--- src/rtl/keypad_emulator.sv ---
// ---------------------------------------------------------------------------
// keypad_emulator
//
// Synthesizable 4x4 keypad model. It responds to a row scanner the way a
// physical keypad would. A command "press key K for H cycles" closes one
// contact. While that contact is closed, the key's column line follows the
// key's row line.
//
// Optional feature macro: KEYPAD_EMU_BOUNCE_EN
//   defined   : PRESS and RELEASE each run a contact-bounce phase of
//               (BOUNCE_TOGGLES+1)*BOUNCE_PERIOD cycles.
//   undefined : PRESS and RELEASE are single clean cycles, and no bounce
//               logic is built.
//
// Ports
//   i_clk        system clock
//   i_reset      synchronous, active-high reset
//   i_cmd_valid  command present
//   o_cmd_ready  command can be accepted (high only in IDLE)
//   i_cmd_key    key code: row = [3:2], col = [1:0]
//   i_cmd_hold   cycles the contact stays solidly closed (0 counts as 1)
//   i_row        row select from the scanner, active-high
//   o_col        column return, active-high
//   o_busy       high in any state other than IDLE
//   o_done       one-cycle pulse during the last GAP cycle
// ---------------------------------------------------------------------------
module keypad_emulator #(
    parameter int unsigned HOLD_W         = 16,
    parameter int unsigned GAP_CYCLES     = 64,
    parameter int unsigned BOUNCE_PERIOD  = 4,
    parameter int unsigned BOUNCE_TOGGLES = 5
) (
    input  logic              i_clk,
    input  logic              i_reset,
    input  logic              i_cmd_valid,
    output logic              o_cmd_ready,
    input  logic [3:0]        i_cmd_key,
    input  logic [HOLD_W-1:0] i_cmd_hold,
    input  logic [3:0]        i_row,
    output logic [3:0]        o_col,
    output logic              o_busy,
    output logic              o_done
);

    // Reject parameter sets the timing scheme cannot represent.
    if (GAP_CYCLES < 1 || BOUNCE_PERIOD < 1 || (BOUNCE_TOGGLES % 2) == 0) begin : g_bad_params
        $error("keypad_emulator: GAP_CYCLES and BOUNCE_PERIOD must be >= 1, BOUNCE_TOGGLES odd");
    end

    localparam int unsigned GAP_W = (GAP_CYCLES > 1) ? $clog2(GAP_CYCLES) : 1;
    localparam logic [GAP_W-1:0] GAP_LAST = GAP_W'(GAP_CYCLES - 1);

`ifdef KEYPAD_EMU_BOUNCE_EN
    localparam int unsigned PCNT_W = (BOUNCE_PERIOD > 1) ? $clog2(BOUNCE_PERIOD) : 1;
    localparam int unsigned SEG_W  = $clog2(BOUNCE_TOGGLES + 1);
    localparam logic [PCNT_W-1:0] PCNT_LAST = PCNT_W'(BOUNCE_PERIOD - 1);
    localparam logic [SEG_W-1:0]  SEG_LAST  = SEG_W'(BOUNCE_TOGGLES);
    localparam logic [SEG_W-1:0]  SEG_TOG   = SEG_W'(BOUNCE_TOGGLES - 1);
`endif

    typedef enum logic [2:0] {
        ST_IDLE,
        ST_PRESS,
        ST_HOLD,
        ST_RELEASE,
        ST_GAP
    } state_t;

    state_t            r_state;
    logic              r_contact;
    logic              r_busy;
    logic              r_done;
    logic [3:0]        r_key;
    logic [HOLD_W-1:0] r_hold_len;
    logic [HOLD_W-1:0] r_hold_cnt;
    logic [GAP_W-1:0]  r_gap_cnt;
`ifdef KEYPAD_EMU_BOUNCE_EN
    logic [PCNT_W-1:0] r_pcnt;
    logic [SEG_W-1:0]  r_seg;
`endif

    always_ff @(posedge i_clk) begin
        if (i_reset) begin
            r_state    <= ST_IDLE;
            r_contact  <= 1'b0;
            r_busy     <= 1'b0;
            r_done     <= 1'b0;
            r_key      <= '0;
            r_hold_len <= '0;
            r_hold_cnt <= '0;
            r_gap_cnt  <= '0;
`ifdef KEYPAD_EMU_BOUNCE_EN
            r_pcnt     <= '0;
            r_seg      <= '0;
`endif
        end else begin
            case (r_state)
                ST_IDLE: begin
                    r_contact <= 1'b0;
                    r_done    <= 1'b0;
                    if (i_cmd_valid) begin
                        r_state    <= ST_PRESS;
                        r_busy     <= 1'b1;
                        r_key      <= i_cmd_key;
                        r_hold_len <= (i_cmd_hold == '0) ? HOLD_W'(1) : i_cmd_hold;
`ifdef KEYPAD_EMU_BOUNCE_EN
                        // The first bounce toggle is the initial closure itself.
                        r_contact  <= 1'b1;
                        r_pcnt     <= '0;
                        r_seg      <= '0;
`endif
                    end
                end

                ST_PRESS: begin
`ifdef KEYPAD_EMU_BOUNCE_EN
                    // Segments 0..T last one period each. A toggle happens at the
                    // start of segments 1..T-1, so the last two segments stay closed.
                    if (r_pcnt == PCNT_LAST) begin
                        r_pcnt <= '0;
                        if (r_seg == SEG_LAST) begin
                            r_state    <= ST_HOLD;
                            r_hold_cnt <= '0;
                        end else begin
                            r_seg <= r_seg + 1'b1;
                            if (r_seg < SEG_TOG) begin
                                r_contact <= ~r_contact;
                            end
                        end
                    end else begin
                        r_pcnt <= r_pcnt + 1'b1;
                    end
`else
                    r_contact  <= 1'b1;
                    r_state    <= ST_HOLD;
                    r_hold_cnt <= '0;
`endif
                end

                ST_HOLD: begin
                    if (r_hold_cnt == r_hold_len - 1'b1) begin
                        r_state   <= ST_RELEASE;
                        r_contact <= 1'b0;
`ifdef KEYPAD_EMU_BOUNCE_EN
                        r_pcnt    <= '0;
                        r_seg     <= '0;
`endif
                    end else begin
                        r_hold_cnt <= r_hold_cnt + 1'b1;
                    end
                end

                ST_RELEASE: begin
`ifdef KEYPAD_EMU_BOUNCE_EN
                    // Mirror of PRESS. Entry opened the contact, and the last two
                    // segments stay open.
                    if (r_pcnt == PCNT_LAST) begin
                        r_pcnt <= '0;
                        if (r_seg == SEG_LAST) begin
                            r_state   <= ST_GAP;
                            r_gap_cnt <= '0;
                            r_done    <= (GAP_LAST == '0);
                        end else begin
                            r_seg <= r_seg + 1'b1;
                            if (r_seg < SEG_TOG) begin
                                r_contact <= ~r_contact;
                            end
                        end
                    end else begin
                        r_pcnt <= r_pcnt + 1'b1;
                    end
`else
                    r_state   <= ST_GAP;
                    r_gap_cnt <= '0;
                    r_done    <= (GAP_LAST == '0);
`endif
                end

                ST_GAP: begin
                    r_contact <= 1'b0;
                    if (r_gap_cnt == GAP_LAST) begin
                        r_state <= ST_IDLE;
                        r_busy  <= 1'b0;
                        r_done  <= 1'b0;
                    end else begin
                        r_gap_cnt <= r_gap_cnt + 1'b1;
                        // Register done so that it is high during the final GAP cycle.
                        r_done    <= ((r_gap_cnt + 1'b1) == GAP_LAST);
                    end
                end

                default: begin
                    r_state   <= ST_IDLE;
                    r_busy    <= 1'b0;
                    r_done    <= 1'b0;
                    r_contact <= 1'b0;
                end
            endcase
        end
    end

    // The column follows the scanned row live, but only for the latched key.
    always_comb begin
        o_col = '0;
        if (r_contact && i_row[r_key[3:2]]) begin
            o_col[r_key[1:0]] = 1'b1;
        end
    end

    assign o_cmd_ready = ~r_busy;
    assign o_busy      = r_busy;
    assign o_done      = r_done;

endmodule

--- config.mk ---
export PLATFORM = ihp-sg13g2
export DESIGN_NAME = keypad_emulator
export DESIGN_NICKNAME = d
export VERILOG_FILES = /design/src/rtl/keypad_emulator.sv
export SDC_FILE = /design/constraint.sdc
export NUM_CORES = 1
export LEC_CHECK = 0
export BUFFER_PORTS_ARGS = -buffer_cell sg13g2_buf_4
export CORE_MARGIN = 20
export CORE_UTILIZATION = 40
export CTS_BUF_LIST = sg13g2_buf_8
export DETAILED_ROUTE_END_ITERATION = 8
export HOLD_SLACK_MARGIN = 0.06
export PLACE_DENSITY = 0.58
export SETUP_SLACK_MARGIN = 0.2
export SLEW_MARGIN = 25
export SYNTH_ARGS = -nofsm -noshare
export SYNTH_HDL_FRONTEND = slang
export SYNTH_SLANG_ARGS = --single-unit
--- constraint.sdc ---
create_clock -name i_clk -period 2.44 [get_ports i_clk]
set_input_delay 0.488 -clock i_clk [delete_from_list [all_inputs] [get_ports i_clk]]
set_output_delay 0.488 -clock i_clk [all_outputs]
set_load 0.01 [all_outputs]
==> results of run 1 <==
power by group through the flow:
stage	sequential, W	combinational, W	clock, W
CTS	0.00113	0.000234	0.000485
global placement	0.00114	0.000232	0
floorplan	0.00113	0.000176	0
global route	0.00114	0.000261	0.000511
detailed placement	0.00114	0.000233	0
finish	0.00113	0.000234	0.000469
placed cells by master, fill, tap and decap left out, types with 2 or more instances in the layout:
cell type	instances
nor3_1	13
a21oi_1	45
tiehi	48
and3_1	4
nand2_1	69
nor2b_1	10
nor4_2	2
and2_1	14
a221oi_1	3
mux2_1	21
nand4_1	7
buf_1	27
or4_1	3
nand2b_1	2
xor2_1	9
a22oi_1	16
nor2_1	25
xnor2_1	7
o21ai_1	7
inv_1	15
buf_4	33
or2_1	2
nand3_1	13
nand3b_1	12
nor4_1	10
or3_1	8
buf_8	9
dfrbpq_1	48
a21o_1	3
and4_1	2
per-stage QoR:
| step | std cells | power [W] | hold WS (ns) | cell area, sq um |
|---|---|---|---|---|
| 2_1_floorplan | 457 | 0.00131 | 0.270 | 6370 |
| 3_3_place_gp | 481 | 0.00137 | 0.298 | 6640 |
| 3_5_place_dp | 481 | 0.00138 | 0.296 | 6640 |
| 4_1_cts | 490 | 0.00185 | 0.306 | 6850 |
| 5_1_grt | 490 | 0.00191 | 0.336 | 6850 |
| 6_report | 490 | 0.00184 | 0.302 | 6850 |
layout make-up:
cell class	count	area (sq um)
fillers	871	7490
tie cells	48	348
multi-input cells	309	3170
inverters	15	81.6
flip-flops and latches	48	2350
repair buffers	61	684
clock buffers	9	212
worst min-delay path by stage:
stage | start | depth (start not counted) | to | slack (ns)
2_1_floorplan | r_gap_cnt[5] | 2 | r_gap_cnt[5] | 0.27
3_3_place_gp | r_gap_cnt[5] | 2 | r_gap_cnt[5] | 0.30
3_5_place_dp | r_gap_cnt[5] | 2 | r_gap_cnt[5] | 0.30
4_1_cts | r_gap_cnt[5] | 2 | r_gap_cnt[5] | 0.31
5_1_grt | r_gap_cnt[5] | 2 | r_gap_cnt[5] | 0.34
6_report | r_gap_cnt[5] | 2 | r_gap_cnt[5] | 0.30
logic make-up (layout without fill, tap and decap cells):
| family | after synthesis | count (layout) | synth area share, % |
|---|---|---|---|
| flops | 48 | 48 | 39.0 |
| other cells | 1 | 48 | 0.120 |
| simple gates | 197 | 197 | 29.8 |
| compound gates | 74 | 74 | 12.1 |
| mux | 22 | 22 | 6.96 |
| xor+xnor | 16 | 16 | 3.85 |
| buf+inv | 52 | 85 | 8.19 |
per-layer routing:
layer	global-route usage, %	vias up	routed length (um)	share of wire (%)
Metal5	0	-	0	0
Metal4	0.0694	0	123	1.1
Metal3	10.5	16	5480	50
Metal1	-	1572	-	-
Metal2	13.6	1299	5400	49
critical path, cell delays in order (launching register included):
cell	delay, ns
dfrbpq_1	0.20
or4_1	0.27
nor4_1	0.30
mux2_1	0.23
a22oi_1	0.11
nand4_1	0.34
buf_1	0.24
mux2_1	0.16
nor4_2	0.08
state kept, by name, summed over array words and instances (netlist names):
name	cells
r_hold_len	16
o_busy	1
r_key	4
o_done	1
r_state	3
r_gap_cnt	6
r_contact	1
r_hold_cnt	16
==> reports/results.txt, run 1 <==
Seq/Total Area, Yosys = 39.0%
final hold vios = 0
Power Density = 268 nW/um^2
dpl hpwl = 8670 um
CTS Buf Count = 9
first-pass GRT wire length = 18,300 um
crit-path max FO = 7
WP data arrival = 2.10 ns
mapped cell area = 6030 sq um
FMAX = 483 MHz
CP Launch Type = flip-flop
Seq pwr share = 61.7%
final critical-path share of the clock period = 84.8%
I/O pins = 34
DR vias/cell = 5.89
switching share of power = 19.0%
R2R depth = 8
Post-CTS Setup Repair Bufs = 0
Avg WL per Cell = 22.5 um
P_leak = 495 nW
Fin Setup TNS = 0 ns
Slew Limit Fails = 0
Die ar. = 26,500 sq um
Routed WL = 11,000 um
starting density of the core = 42.0%
FP Rows = 31
#FFs+latches synth = 48
Worst slew margin = 77.5%
remaining antenna violation count = 0
critical path required time = 2.48 ns
Synth Instances = 410
Longest Clk Path Bufs = 2
Area Growth Syn to Fin = 13.7%
CP endpoint kind = flip-flop
setup slack at placement = 0.389 ns
RSZ-0062 raised after global routing = false
CP startpoint = r_hold_len[0]
Worst R2R End = r_state[0]
# hold bufs at CTS = 0
Logic pwr share = 12.7%
Reg clk slew, reported paths = 0.03 ns
drt drc = 0
1st-pass router iterations = 4
routability cong. = 0.550
post-layout util = 47.8%
max-fanout violation count = 0
outcome = finished, final reports clean
Worst Max-Slew Pin Slew = 0.565 ns
core area = 14,300 sq um
GRT overflow = 0
Sink Count = 48
sw power = 0.000350 W
Setup Crit Path Kind = reg -> reg
Synth top area share = 39.0%
Yosys top cell by area = dfrbpq_1
H-tree depth = 3
post-CTS resize count = 0
Tapcell Cnt = 0
CTS tree = done
share of cells above drive strength 1 = 9.39%
portion of total power attributed to the clock network = 25.6%
end of the critical path = r_state[0]
reg2reg setup slack = 0.37 ns
Post-synth top cells = nand2_1, dfrbpq_1, a21oi_1, buf_1, nor2_1
post-layout min period = 2.07 ns
max capacitance violation total = 0
largest net degree at the start of global routing = 9
die height = 163 um
Mean Syn Cell Area = 14.7 sq um
VDD IR max = 3.28 mV
vias in the first global route = 3,009
antenna cells = 0
total track usage = 5.95%
Worst R2R Start = r_hold_len[0]
Clk Latency, worst-skew pair = 0.17 ns
port bufs = 33
Cell Int Power = 0.00149 W
die width = 163 um
initial drt markers = 142
DR vias = 2,887
most common cell in the netlist = nand2_1
Final setup viols = 0
initial antenna violation count = 0
Synth warnings = 1
hold crit path type = reg -> reg
ranking of synthesized cells by area = dfrbpq_1, nand2_1, a21oi_1
Setup Skew = 0.00428 ns
final setup margin = 0.371 ns
main flop type after synthesis = dfrbpq_1
final layout net count = 519
root buf cell = buf_8
Synth cell types = 34
Note: power is estimated with default switching activity, not from simulation.
==> inputs of run 2 (changes only) <==
PLACE_DENSITY = 0.6   (was 0.58)
clock period = 1.8 ns   (was 2.44 ns; I/O delays follow)
==> run 2 against run 1 <==
  * Via count grew 2.1%
  * Critical path depth grew 1
  * Highest routed layer unchanged
  * Fmax grew 26%
==> reports/results.txt, run 2 (synthesis results as in run 1) <==
outcome = finished, final reports clean
commonest non-fill, non-tap cell in the layout = nand2_1
DR vias/cell = 5.73 (-2.8%)
P_leak = 474 nW (-4.1%)
RSZ-0062 raised after global routing = true
H-tree depth = 3 (unchanged)
die width = 163 um (unchanged)
final layout net count = 538 (+3.7%)
Final Cell Area = 7170 sq um (+4.6%)
share of cells above drive strength 1 = 12.8% (+3.4 points)
Worst Max-Slew Pin Slew = 0.351 ns (-0.214 ns)
Clk Latency, worst-skew pair = 0.18 ns (about the same)
wl on Metal2 = 5570 um (+3.2%)
FMAX = 607 MHz (+26%)
Setup Crit Path Kind = reg -> reg
Placed Cells incl. Taps = 491 (+2.1%)
initial drt markers = 129 (-9.2%)
most frequent cells in the layout = nand2_1, tiehi, dfrbpq_1
Slew Limit Fails = 0 (unchanged)
WP data arrival = 1.68 ns (-0.42 ns)
registers with the most flip-flops = r_hold_cnt: 16 flops, r_hold_len: 16 flops, r_gap_cnt: 6 flops
reg2reg setup slack = 0.15 ns (-0.22 ns)
drt drc = 0 (unchanged)
vias in the first global route = 3,029 (+0.66%)
Routed WL = 11,100 um (+1.2%)
Worst R2R End = r_state[0]
Hold Worst Slack = 0.306 ns (+0.00454 ns)
CTS tree = done
initial antenna violation count = 0 (unchanged)
FP Rows = 31 (unchanged)
CP Launch Type = flip-flop
critical path required time = 1.84 ns (-0.64 ns)
1st-pass router iterations = 4 (unchanged)
Hold Path Stages = 2 (unchanged)
Hold Crit Endpoint = r_gap_cnt[5]
first-pass GRT wire length = 18,100 um (-1.1%)
total power = 0.00255 W (+39%)
Fin Setup TNS = 0 ns (unchanged)
DR vias = 2,949 (+2.1%)
remaining antenna violation count = 0 (unchanged)
Final setup viols = 0 (unchanged)
Worst R2R Start = r_hold_len[3]
R2R depth = 9 (+1)
root buf cell = buf_8
DR WL Metal3 = 5420 um (-1.1%)
Setup Skew = 0.00680 ns (+0.00252 ns)
crit-path max FO = 7 (unchanged)
core area = 14,300 sq um (unchanged)
final critical-path share of the clock period = 91.5% (+6.7 points)
min-delay src = r_gap_cnt[5]
Power Density = 356 nW/um^2 (+33%)
VDD IR max = 5.52 mV (+68%)
Sink Count = 48 (unchanged)
Die ar. = 26,500 sq um (unchanged)
CP endpoint kind = flip-flop
die height = 163 um (unchanged)
final hold vios = 0 (unchanged)
WL Metal4 = 147 um (+20%)
placed instance area = 6780 sq um (+2.1%)
max-fanout violation count = 0 (unchanged)
post-layout min period = 1.65 ns (-0.421 ns)
routability cong. = 0.557 (+1.3%)
Area Growth Syn to Fin = 18.9%
total track usage = 5.86% (-0.087 points)
antenna cells = 0 (unchanged)
Longest Clk Path Bufs = 2 (unchanged)
Worst slew margin = 86.0% (+8.5 points)
dpl hpwl = 8710 um (+0.47%)
largest net degree at the start of global routing = 9 (unchanged)
Tapcell Cnt = 0 (unchanged)
hold crit path type = reg -> reg
CTS Buf Count = 9 (unchanged)
starting density of the core = 42.0% (unchanged)
Avg WL per Cell = 21.6 um (-3.7%)
Reg clk slew, reported paths = 0.03 ns (about the same)
Layout Cells excl Fill = 515 (+5.1%)
max capacitance violation total = 0 (unchanged)
GRT overflow = 0 (unchanged)
I/O pins = 34 (unchanged)
port bufs = 33 (unchanged)
-- run 2: changes by cell type in the layout (fill, tap and decap cells not counted), sizes merged --
cell / change
buf: +19
inv: +6
-- run 2: final cells by class --
cell class	count	area, sq um
fill	875	7180
multi-input combinational	309	3250
sequential	48	2360
timing repair buffer	80	882
tie	48	348
clock buffer	9	212
inverter	15	81.6
clock inverter	6	32.7
-- run 2: layer usage --
metal / GRT usage [%] / vias to the layer above / share of wire, %
Metal5: 0 / - / 0
Metal4: 0 / 0 / 1.3
Metal3: 10.5 / 28 / 49
Metal2: 13.2 / 1305 / 50
Metal1: - / 1616 / -
-- run 2: through the flow --
| step | setup WS [ns] | util (%) |
|---|---|---|
| after detailed placement | 0.0891 | 47.3 |
| after global routing | 0.0778 | 50.0 |
| after floorplan | 0.200 | - |
| after global placement | 0.129 | 47.3 |
| final | 0.153 | 50.0 |
| after CTS | 0.171 | 49.6 |
-- run 2: worst max path at each step --
stage / from / to / slack [ns] / depth (start not counted)
floorplan: r_hold_len[1] / r_hold_cnt[15] / 0.20 / 10
global placement: r_hold_len[6] / r_contact / 0.13 / 9
detailed placement: r_hold_len[1] / r_state[0] / 0.09 / 10
CTS: r_hold_len[2] / r_state[0] / 0.17 / 9
global route: r_hold_len[0] / r_state[0] / 0.08 / 9
finish: r_hold_len[3] / r_state[0] / 0.15 / 9
-- run 2: power by group --
part	total, W	internal (W)	switching (W)
clock network	0.000666	0.000378	0.000288
registers	0.00153	0.00150	0.0000275
logic	0.000351	0.000161	0.000191
total	0.00255	0.00204	0.000506
-- run 2: repair_timing --
item,in CTS,in global routing
pin swaps,5,3
resized for setup,4,7
setup endpoints to repair,17,18
setup buffers,7,2
hold buffers,0,0
-- run 2: worst max-delay path, stage by stage (launching register included) --
cell	delay (ns)
dfrbpq_2	0.18
or4_1	0.28
nor4_2	0.21
mux2_1	0.20
a22oi_1	0.11
nand4_1	0.11
buf_4	0.12
buf_8	0.09
mux2_1	0.12
nor4_2	0.09
